`src/rtl/pulseox_pkg.sv`:
```
// Shared definitions for the AFE register-path sequencer: addr_sel modes,
// sequencer states and the AFE register map landmarks.
package pulseox_pkg;

  localparam logic [2:0] MODE_IDLE = 3'b000;
  localparam logic [2:0] MODE_WR0  = 3'b001;
  localparam logic [2:0] MODE_DIAG = 3'b010;
  localparam logic [2:0] MODE_CFG  = 3'b011;
  localparam logic [2:0] MODE_STRM = 3'b100;

  localparam logic [5:0] REG_WR0        = 6'd0;
  localparam logic [5:0] REG_CFG_LAST   = 6'd35;
  localparam logic [5:0] REG_STRM_FIRST = 6'd42;
  localparam logic [5:0] REG_STRM_LAST  = 6'd47;
  localparam logic [5:0] REG_DIAG       = 6'd48;

  typedef enum logic [4:0] {
    S_IDLE, S_W0_SET, S_W0_GO, S_W0_WAIT, S_GAP_W0,
    S_CFG_SET, S_CFG_GO, S_CFG_WAIT, S_GAP_CFG,
    S_DG_SET, S_DG_GO, S_DG_WAIT, S_GAP_DG,
    S_STRM_IDLE, S_ST_SET, S_ST_GO, S_ST_WAIT, S_FAULT
  } seq_state_e;

  function automatic logic [2:0] mode_of(input seq_state_e s);
    case (s)
      S_W0_SET, S_W0_GO, S_W0_WAIT:    return MODE_WR0;
      S_CFG_SET, S_CFG_GO, S_CFG_WAIT: return MODE_CFG;
      S_DG_SET, S_DG_GO, S_DG_WAIT:    return MODE_DIAG;
      S_ST_SET, S_ST_GO, S_ST_WAIT:    return MODE_STRM;
      default:                         return MODE_IDLE;
    endcase
  endfunction

  function automatic logic is_wait(input seq_state_e s);
    return (s == S_W0_WAIT) || (s == S_CFG_WAIT) || (s == S_DG_WAIT) || (s == S_ST_WAIT);
  endfunction

  function automatic logic is_frame(input seq_state_e s);
    return (s == S_ST_SET) || (s == S_ST_GO) || (s == S_ST_WAIT);
  endfunction

endpackage

```
`src/rtl/afe_seq_ctrl_rdy_sync.sv`:
```
// ADC_RDY synchronizer: two metastability flops, a history flop and a
// registered rising-edge pulse (edge visible on the third clock after the pin rises).
module rdy_sync (
  input  logic clk,
  input  logic rst,
  input  logic async_in,
  output logic rise
);

  logic [2:0] sh_q, sh_d;
  logic       rise_q, rise_d;

  always_comb begin
    sh_d   = {sh_q[1:0], async_in};
    rise_d = sh_q[1] & ~sh_q[2];
  end

  always_ff @(posedge clk) begin
    if (rst) begin
      sh_q   <= '0;
      rise_q <= 1'b0;
    end else begin
      sh_q   <= sh_d;
      rise_q <= rise_d;
    end
  end

  always_comb rise = rise_q;

endmodule

```
`src/rtl/afe_seq_ctrl.sv`:
```
// AFE register-path sequencer: reg-0 write, config sweep, optional diag read,
// then one 42..47 stream sweep per ADC_RDY edge, with timeout and overrun flags.
module afe_seq_ctrl
  import pulseox_pkg::*;
#(
  parameter int unsigned       P_TO_W    = 20,
  parameter logic [P_TO_W-1:0] P_TIMEOUT = 20'd500000,
  parameter bit                P_DIAG_EN = 1'b1
) (
  input  logic        clk,
  input  logic        in_reset,
  input  logic        in_start,
  input  logic        in_stop,
  input  logic        in_adc_rdy,
  input  logic        in_rw_done,
  input  logic        in_cyc_done,
  input  logic        in_strm_dn,
  output logic [2:0]  out_addr_sel_rw,
  output logic        out_r_begin,
  output logic        out_w_begin,
  output logic        out_cfg_done,
  output logic        out_diag_done,
  output logic        out_frame_valid,
  output logic [15:0] out_frame_cnt,
  output logic        out_ovr,
  output logic        out_err
);

  localparam logic [P_TO_W-1:0] TO_LAST = P_TIMEOUT - 1'b1;

  seq_state_e        state_q, state_d;
  logic [P_TO_W-1:0] to_q, to_d;
  logic [15:0]       cnt_q, cnt_d;
  logic              pend_q, pend_d, stop_q, stop_d, ovr_q, ovr_d, err_q, err_d;
  logic              cfg_done_q, cfg_done_d, diag_done_q, diag_done_d, fv_q, fv_d;
  logic              rdy_rise, to_hit, restart, fault;

  rdy_sync u_rdy_sync (
    .clk      (clk),
    .rst      (in_reset),
    .async_in (in_adc_rdy),
    .rise     (rdy_rise)
  );

  always_comb to_hit = is_wait(state_q) && (to_q == TO_LAST);

  always_comb begin
    state_d     = state_q;
    to_d        = is_wait(state_q) ? to_q + 1'b1 : '0;
    cnt_d       = cnt_q;
    pend_d      = pend_q;
    stop_d      = stop_q;
    ovr_d       = ovr_q;
    err_d       = err_q;
    cfg_done_d  = cfg_done_q;
    diag_done_d = 1'b0;
    fv_d        = 1'b0;
    restart     = 1'b0;
    fault       = 1'b0;

    if (is_frame(state_q)) begin
      if (rdy_rise) begin
        if (pend_q) ovr_d = 1'b1;
        else        pend_d = 1'b1;
      end
      if (in_stop) stop_d = 1'b1;
    end

    case (state_q)
      S_IDLE:     if (in_start) restart = 1'b1;
      S_W0_SET:   state_d = S_W0_GO;
      S_W0_GO:    state_d = S_W0_WAIT;
      S_W0_WAIT:  if (in_rw_done) state_d = S_GAP_W0; else if (to_hit) fault = 1'b1;
      S_GAP_W0:   state_d = S_CFG_SET;
      S_CFG_SET:  state_d = S_CFG_GO;
      S_CFG_GO:   state_d = S_CFG_WAIT;
      S_CFG_WAIT: if (in_cyc_done) state_d = S_GAP_CFG; else if (to_hit) fault = 1'b1;
      S_GAP_CFG:  state_d = P_DIAG_EN ? S_DG_SET : S_STRM_IDLE;
      S_DG_SET:   state_d = S_DG_GO;
      S_DG_GO:    state_d = S_DG_WAIT;
      S_DG_WAIT: begin
        if (in_rw_done) begin
          state_d     = S_GAP_DG;
          diag_done_d = 1'b1;
        end else if (to_hit) begin
          fault = 1'b1;
        end
      end
      S_GAP_DG:   state_d = S_STRM_IDLE;
      S_STRM_IDLE: begin
        if (in_start) begin
          restart = 1'b1;
        end else if (in_stop) begin
          state_d = S_IDLE;
          pend_d  = 1'b0;
        end else if (rdy_rise || pend_q) begin
          // A fresh edge arriving while a pending one is consumed becomes the new pending.
          state_d = S_ST_SET;
          pend_d  = pend_q & rdy_rise;
        end
      end
      S_ST_SET:   state_d = S_ST_GO;
      S_ST_GO:    state_d = S_ST_WAIT;
      S_ST_WAIT: begin
        if (in_strm_dn) begin
          fv_d   = 1'b1;
          cnt_d  = cnt_q + 16'd1;
          stop_d = 1'b0;
          if (stop_q || in_stop) begin
            state_d = S_IDLE;
            pend_d  = 1'b0;
          end else begin
            state_d = S_STRM_IDLE;
          end
        end else if (to_hit) begin
          fault = 1'b1;
        end
      end
      S_FAULT:    if (in_start) restart = 1'b1;
      default:    state_d = S_IDLE;
    endcase

    if (state_d == S_STRM_IDLE) cfg_done_d = 1'b1;

    if (fault) begin
      state_d    = S_FAULT;
      err_d      = 1'b1;
      cfg_done_d = 1'b0;
      pend_d     = 1'b0;
      stop_d     = 1'b0;
    end

    if (restart) begin
      state_d    = S_W0_SET;
      cnt_d      = '0;
      ovr_d      = 1'b0;
      err_d      = 1'b0;
      cfg_done_d = 1'b0;
      pend_d     = 1'b0;
      stop_d     = 1'b0;
    end
  end

  always_ff @(posedge clk) begin
    if (in_reset) begin
      state_q     <= S_IDLE;
      to_q        <= '0;
      cnt_q       <= '0;
      pend_q      <= 1'b0;
      stop_q      <= 1'b0;
      ovr_q       <= 1'b0;
      err_q       <= 1'b0;
      cfg_done_q  <= 1'b0;
      diag_done_q <= 1'b0;
      fv_q        <= 1'b0;
    end else begin
      state_q     <= state_d;
      to_q        <= to_d;
      cnt_q       <= cnt_d;
      pend_q      <= pend_d;
      stop_q      <= stop_d;
      ovr_q       <= ovr_d;
      err_q       <= err_d;
      cfg_done_q  <= cfg_done_d;
      diag_done_q <= diag_done_d;
      fv_q        <= fv_d;
    end
  end

  always_comb begin
    out_addr_sel_rw = mode_of(state_q);
    out_w_begin     = (state_q == S_W0_GO) || (state_q == S_CFG_GO);
    out_r_begin     = (state_q == S_DG_GO) || (state_q == S_ST_GO);
    out_cfg_done    = cfg_done_q;
    out_diag_done   = diag_done_q;
    out_frame_valid = fv_q;
    out_frame_cnt   = cnt_q;
    out_ovr         = ovr_q;
    out_err         = err_q;
  end

endmodule
```
`config.mk`:
```
export PLATFORM = asap7
export DESIGN_NAME = afe_seq_ctrl
export DESIGN_NICKNAME = d
export VERILOG_FILES = /design/src/rtl/pulseox_pkg.sv /design/src/rtl/afe_seq_ctrl_rdy_sync.sv /design/src/rtl/afe_seq_ctrl.sv
export SDC_FILE = /design/constraint.sdc
export NUM_CORES = 1
export LEC_CHECK = 0
export BUFFER_PORTS_ARGS = -buffer_cell BUFx2_ASAP7_75t_R
export CAP_MARGIN = 20
export CORE_MARGIN = 1
export CORE_UTILIZATION = 60
export CORNER = TC
export CTS_CLUSTER_SIZE = 30
export DETAILED_ROUTE_END_ITERATION = 6
export PLACE_DENSITY = 0.8
export SLEW_MARGIN = 20
export SYNTH_ARGS = -nofsm -noshare
export SYNTH_HDL_FRONTEND = slang
export SYNTH_SLANG_ARGS = --single-unit
```
`constraint.sdc`:
```
# times in ps, capacitances in fF
create_clock -name clk -period 890 [get_ports clk]
set_clock_uncertainty 20 [all_clocks]
set_input_delay 44.5 -clock clk [delete_from_list [all_inputs] [get_ports clk]]
set_output_delay 44.5 -clock clk [all_outputs]
set_load 2 [all_outputs]
```
# Word-level counts from Yosys, hierarchy flattened
# Memories as Yosys holds them, arrays and structs flattened.
# Cells that the tools add are included.
# totals
in_bits	8
memories	1
regBits	52
rom_bits	96
elab_cells	95
output_inout_bits	26
# op_classes
n_bitwise	6
n_mux	32
eq_ne	19
n_reduce_logical	21
addsub	2
# memory_table
memory	depth	width	read_ports	rd_clocked_by_memory_dff	wr	line	text
(no name shown)	32	3	1	0	0	pulseox_pkg.sv:25	case (s)
# ops
cell	count
5-bit one-hot mux with 17 select lines	1
5-bit by 4-bit == test with 1-bit output, second input constant	9
5-bit 2-to-1 mux	8
20-bit by 1-bit adder with 20-bit output, second input constant	1
20-bit by 19-bit == test with 1-bit output, second input constant	1
5-bit by 3-bit == test with 1-bit output, second input constant	4
1-bit 2-to-1 mux	20
16-bit by 1-bit adder with 16-bit output, second input constant	1
2-bit OR reduction	6
5-bit by 2-bit == test with 1-bit output, second input constant	2
5-bit == test, second input constant	2
1-bit logical OR	9
3-bit OR reduction	2
5-bit by 1-bit == test with 1-bit output, second input constant	1
5-bit logical NOT	1
4-bit 2-to-1 mux	1
1-bit inverter	4
1-bit one-hot mux with 3 select lines	1
3-bit AND reduction	1
1-bit bitwise AND	2
1-bit one-hot mux with 2 select lines	1
2-bit AND reduction	1
1-bit logical AND	1

# Longest topological paths before layout
# Gate-level depths: netlist of the first run.
# logic_depth
ltp_word	10
depth_mapped	8
mapped_depth_nobuf	6

# Modules after synthesis
# A second synthesis of the first run with hierarchy kept.
# hier_totals
cells_unflattened	304
hier_area_um2	37.704
# by_module_without_submodules
module	n_inst	cells_per_inst	area_each_um2	seq_area_each_um2
afe_seq_ctrl	1	294	35.983	13.997
rdy_sync	1	10	1.720	1.166

# Worst setup path before layout of the first run
# OpenSTA, ideal clock, no wires.
# synth_path
path_kind	flip-flop to flip-flop
startpoint	register to_q[0]
endpoint	register to_q[18]
period_less_slack_ps	367.4
required_time_ps	849.8
slack_ps	522.6
t_arrival_ps	327.2
path_buffers	0
setup_ps	20.2
path_stages_with_launch	7
path_cell_list	DFFHQNx1 OR5x1 OR4x1 OR5x1 OR4x1 NAND2x1 AND3x2
# synth_between
elab_chain_cells	1
# synth_rtl
item	line	text
from (decl)	afe_seq_ctrl.sv:32	logic [P_TO_W-1:0] to_q, to_d;
from (signal assigned)	afe_seq_ctrl.sv:158	to_q <= to_d;
20-bit by 1-bit adder with 20-bit output	afe_seq_ctrl.sv:49	to_d = is_wait(state_q) ? to_q + 1'b1 : '0;
# No other way between the ends.
# A chain may end at the register's enable or synchronous reset.

# Worst setup path in the final report of the first run
# layout_path
startpoint	register state_q[3]
endpoint	register cnt_q[15] (netlist: out_frame_cnt[15])
# layout_between
elab_chain_cells	4
elab_cells_between_ends	8
classes_between	eq/ne (3); mux (1); reduce/logical (4)
# layout_rtl
item	line	text
from (decl)	afe_seq_ctrl.sv:31	seq_state_e state_q, state_d;
from (signal assigned)	afe_seq_ctrl.sv:157	state_q <= state_d;
5-bit == test, or another cell as far along	afe_seq_ctrl.sv:69	case (state_q)
3-bit OR reduction (no source line)	-	
1-bit 2-to-1 mux	-	
2-bit OR reduction (no source line)	-	
to (signal assigned)	afe_seq_ctrl.sv:159	cnt_q <= cnt_d;
to (decl)	afe_seq_ctrl.sv:33	logic [15:0] cnt_q, cnt_d;
# Several ways; a longest one is shown, not always the timed one.

==> metrics, run 1 <==
Slew headroom 0.612; Die Area 98.4 um^2; all-layer global routing usage 0.0776; crit-path cells INVx1 -> OR4x1 -> OR4x1 -> OR4x1 -> XNOR2x2 -> AND2x2; Area Growth Syn to Fin 11.7%; Root Driver BUFx2; DRT antenna net count 0; Async SR Flop Fraction 0; GP Congestion 0.590; crit start category flop; CTS Buf Count 5; status finished, final reports clean; Post-Syn Nets 306; core area 61.7 um^2; Max Slew Vio Count 0; first-pass GRT wire length 1.03 mm; DRT Wirelength 599 um; Synth area leaders DFFHQNx1 (40%), AND3x1 (8.1%), OR3x1 (5.1%); Fillers 328; clk buf depth 2; largest net degree at the start of global routing 20; top_reg_cell synth DFFHQNx1; sum of buffers and inverters on the critical path 1; # rows 29; Static Leak 39.5 nW; vias in the first global route 2423; CTS tree done; Post-route DRC 0; Worst-Skew Late Latency 60 ps; Setup violations, final 0; crit-path max FO 14; Buffers on Ports 33; Design Area, Final 42.0 um^2; Worst Path Required 918 ps; endpoints failing hold 0; First DRT Iteration DRCs 57; Slowest-stage cell, CP DFFHQNx1; FF+latch count, synth 52; Clock Sinks 52; CP delay by family, top simple AND/OR/NAND/NOR gates; Initial Utilization 0.610; worst slew pin tran 124 ps; cells after synthesis 298; synthesized area 37.6 um^2; min cycle time layout 446 ps; drt wl/cell 1.54 um; cell area power density 3150 nW/um^2; largest area contributor in the netlist DFFHQNx1; crit path kind reg -> reg; synth cell count leaders DFFHQNx1 (52), INVx1 (37), AND3x1 (35), OR3x1 (22), NAND2x1 (21); post-DR vias/cell 6.64; unrepaired setup endpoints after global routing false; Seq/Total Area, Yosys 0.403; Antenna Diode Count 0; Hold WS 1.69 ps; DP Area 40.9 um^2; multi-input logic area 20.1 um^2; sequential cell area 15.2 um^2; Crit path arrival time 474 ps; Vias 2590; Final Cycle Share 0.501; Die W 9.92 um; post-DP HPWL 439 um; clock-pin slew on the worst setup and hold paths 51 ps; total negative setup slack 0 ps; Peak VDD IR 0.915 mV; CP Capture Type flop; GRT overflow 0; fin cells 390; Yosys top cell area share 0.403; syn avg cell area 0.126 um^2; placed insts 378; Max-Cap Viols 0; Post-CTS Repair Setup Buffers 0; H-tree levels 2; Die H 9.92 um; Final nets 339; share of cells above drive strength 1 0.313; most frequent cell after synthesis DFFHQNx1; Hold WC Path Type in -> reg; Peak Freq 2.24 GHz; most frequent cell on the critical path OR4x1; Ys Warns 1; Ports 34; First-pass DRT Iterations 4; total power 0.132 mW; peak per-stage delay on the critical path 104 ps; Yosys cell types 26
-- state kept, by name, summed over array words and instances, names as in the netlist --
| register | flops |
|---|---|
| out_cfg_done | 1 |
| out_err | 1 |
| to_q | 20 |
| pend_q | 1 |
| out_frame_cnt | 16 |
| u_rdy_sync.sh_q | 3 |
| out_diag_done | 1 |
| out_ovr | 1 |
| u_rdy_sync.rise | 1 |
| state_q | 5 |
| stop_q | 1 |
| out_frame_valid | 1 |
-- area by class of cell --
class | count | area share
repair buffers | 37 | 0.0642
flip-flops and latches | 52 | 0.361
clock inverters | 1 | 0.00277
inverters | 37 | 0.0385
clock buffers | 7 | 0.0163
well taps | 58 | 0.0402
multi-input cells | 198 | 0.477
-- stage by stage --
step / setup slack [ps] / util
6_report: 444 / 0.681
5_1_grt: 434 / 0.681
4_1_cts: 449 / 0.681
3_5_place_dp: 455 / 0.663
3_3_place_gp: 463 / 0.663
2_1_floorplan: 523 / -
-- what timing repair did --
item,4_1_cts,5_1_grt
resized for setup,0,0
hold buffers,4,0
hold endpoints to repair,5,0
-- power by group --
group	internal (mW)	switching (mW)
clock network	0.0134	0.0231
registers	0.0703	0.00347
logic	0.0104	0.0118
-- worst paths after layout --
path	from	endpoint	slack, ps	cells after the start
max	state_q[3]	out_frame_cnt[15]	444	6
max reg2reg	state_q[3]	out_frame_cnt[15]	444	6
min reg2reg	u_rdy_sync.sh_q[0]	u_rdy_sync.sh_q[1]	28	1
min	in_stop	stop_q	2	3
-- cell families after synthesis --
family / synth area share
AO/OA/AOI/OAI: 0.126
AND/OR/NAND/NOR: 0.347
flip-flops: 0.403
buffers and inverters: 0.0643
XOR/XNOR: 0.0596
-- cells in the final DEF, fill, tap and decap left out --
cell type | Yosys | routed
BUFx10 | 0 | 1
AND4x1 | 5 | 5
OAI22x1 | 1 | 1
AND3x2 | 1 | 1
AND5x1 | 2 | 2
OR2x2 | 7 | 7
OR5x1 | 4 | 4
AND3x1 | 35 | 35
AOI211x1 | 2 | 2
DFFHQNx1 | 52 | 52
NOR3x1 | 1 | 1
INVx6 | 0 | 1
AND2x2 | 20 | 20
AOI221x1 | 1 | 1
XOR2x2 | 6 | 6
BUFx2 | 11 | 42
AOI21x1 | 4 | 4
OA21x2 | 10 | 10
AO21x1 | 6 | 6
XNOR2x2 | 8 | 8
OAI21x1 | 10 | 10
OR4x1 | 15 | 15
INVx1 | 37 | 37
OA222x2 | 1 | 1
NAND2x1 | 21 | 21
NOR2x1 | 10 | 10
OR3x1 | 22 | 22
BUFx4f | 0 | 1
OA211x2 | 6 | 6
-- worst min-delay path, cell delays in order --
cell,delay [ps]
BUFx2,19
AO21x1,22
AND3x1,16
-- metal layers --
metal / vias to the layer above / routed length, um / GRT usage / share of wire
M1: 1083 / - / - / -
M5: 0 / 23 / 0.0259 / 0.038
M3: 144 / 283 / 0.148 / 0.47
M7: - / 0 / 0 / 0
M4: 28 / 55 / 0.0227 / 0.092
M6: 0 / 0 / 0 / 0
M2: 1335 / 237 / 0.183 / 0.40
Note: power is estimated with default switching activity, not from simulation.
==> run 2, diff against run 1 <==
- CORE_UTILIZATION: 60 -> 58
- PLACE_DENSITY: 0.8 -> 0.78
- clock period: 890 -> 420 ps (I/O delays scaled with it)
==> run 2 against run 1 <==
  * Worst hold slack gained 1.8 ps
  * Sequential cell count is the same
  * Total power grew 110%
  * Die area grew 2.7%
  * Register-to-register slack lost 390 ps
  * Combinational power grew to 2.5 times the previous value
  * Critical path type unchanged
  * Critical endpoint is now to_q[18]
  * Largest cell class unchanged
==> metrics, run 2 (synthesized netlist as in run 1, its figures left out) <==
status finished, final reports clean; max reg flops 20 (unchanged); Design Area, Final 43.2 um^2 (+2.8%); Antenna Diode Count 0 (unchanged); DRT antenna net count 0 (unchanged); DRT Wirelength 624 um (+4.2%); Worst Path Required 447 ps (-471 ps); Clock Sinks 52 (unchanged); Static Leak 41.3 nW (+4.4%); H-tree levels 2 (unchanged); post-DR vias/cell 6.66 (+0.34%); Root Driver BUFx2; Initial Utilization 0.602 (-0.00823); drt wl/cell 1.53 um (-0.18%); clock-pin slew on the worst setup and hold paths 48 ps (-3 ps); cell area power density 6310 nW/um^2 (+100%); Peak Freq 2.74 GHz (+22%); pre-CTS WS 58.7 ps (-396 ps); core area 62.6 um^2 (+1.4%); GP Congestion 0.574 (-2.7%); CP Capture Type flop; GRT overflow 0 (unchanged); vias in the first global route 2544 (+5.0%); Vias 2712 (+4.7%); total negative setup slack 0 ps (unchanged); most frequent cells in the layout BUFx2 (53), DFFHQNx1 (52), INVx1 (37); all-layer global routing usage 0.0798 (+0.00218); First DRT Iteration DRCs 6 (-89%); Final Cycle Share 0.868 (+0.367); crit start category flop; Die H 10.1 um (+1.4%); Slew headroom 0.603 (-0.00898); First-pass DRT Iterations 2 (-2); CTS tree done; unrepaired setup endpoints after global routing false; # rows 29 (unchanged); Die W 10.1 um (+1.4%); Reg2Reg Depth 6 (unchanged); hold depth 5 (+2); crit path kind reg -> reg; Peak VDD IR 2.17 mV (+140%); endpoints failing hold 0 (unchanged); setup ws final 55.4 ps (-389 ps); CTS Buf Count 5 (unchanged); Post-route DRC 0 (unchanged); commonest non-fill, non-tap cell in the layout BUFx2; Max-Cap Viols 0 (unchanged); Max Slew Vio Count 0 (unchanged); largest register by flop count to_q; first-pass GRT wire length 1.07 mm (+3.4%); Post-CTS Repair Setup Buffers 0 (unchanged); Crit path arrival time 392 ps (-83 ps); Buffers on Ports 33 (unchanged); share of cells above drive strength 1 0.347 (+0.0335); Fillers 361 (+10%); DP Area 41.6 um^2 (+1.5%); post-DP HPWL 472 um (+7.4%); worst slew pin tran 127 ps (+2.87 ps); Ports 34 (unchanged); Die Area 101 um^2 (+2.7%); clk buf depth 2 (unchanged); Setup violations, final 0 (unchanged); Area Growth Syn to Fin 14.8%; Hold WC Path Type in -> reg; post-layout util 0.690 (+0.00944); crit-path max FO 6 (-8); min cycle time layout 365 ps (-81.3 ps); largest net degree at the start of global routing 20 (unchanged); total power 0.273 mW (+110%); Worst-Skew Late Latency 60 ps (about the same); Final nets 356 (+5.0%)
[run 2: cell count changes in the layout (fill, tap and decap cells not counted)]
cell and delta:
BUFx10 -1, BUFx2 +11, BUFx3 +7, BUFx4f -1, INVx3 +1
[run 2: power breakdown]
group / leakage [nW] / switching [mW] / total (mW) / internal, mW
Sequential: 11.4 / 0.00191 / 0.151 / 0.149
Clock: 0.639 / 0.0479 / 0.0653 / 0.0174
Combinational: 29.2 / 0.0312 / 0.0564 / 0.0251
Total: 41.3 / 0.0810 / 0.273 / 0.191
[run 2: path summary, 6_finish.rpt]
check                startpoint                  to  slack, ps
min                  in_adc_rdy  u_rdy_sync.sh_q[0]          3
max reg2reg             to_q[0]            to_q[18]         55
min reg2reg  u_rdy_sync.sh_q[2]     u_rdy_sync.rise         26
max                     to_q[0]            to_q[18]         55
[run 2: metrics by stage]
step / instances / hold slack (ps)
2_1_floorplan: 298 / 7.05
3_5_place_dp: 385 / 24.0
5_1_grt: 407 / 0.534
4_1_cts: 407 / 1.67
3_3_place_gp: 385 / 24.7
6_report: 407 / 3.45
[run 2: layer usage]
metal | routed length, um | global-route usage
M3 | 310 | 0.161
M4 | 56 | 0.0231
M7 | 0 | 0
M2 | 235 | 0.180
M5 | 22 | 0.0245
M6 | 0 | 0
[run 2: repair_timing]
item	in CTS	in global routing
endpoints found under the hold margin	19	0
hold buffers	14	0
gates resized for setup	0	0
[run 2: critical path, cell delays in order, from the launching register on]
cell	delay [ps]
DFFHQNx1	75
OR5x1	50
OR4x1	49
OR5x1	67
OR4x1	50
NAND2x1	14
AND3x2	28
[run 2: layout make-up]
| cell class | instances | area [um^2] | share of cell area |
|---|---|---|---|
| Multi-Input combinational cell | 198 | 20.1 | 0.464 |
| Clock buffer | 6 | 0.437 | 0.0101 |
| Inverter | 37 | 1.62 | 0.0375 |
| Sequential cell | 52 | 15.2 | 0.351 |
| Timing Repair Buffer | 54 | 4.04 | 0.0935 |
| Tap cell | 58 | 1.69 | 0.0391 |
| Clock inverter | 2 | 0.190 | 0.00439 |
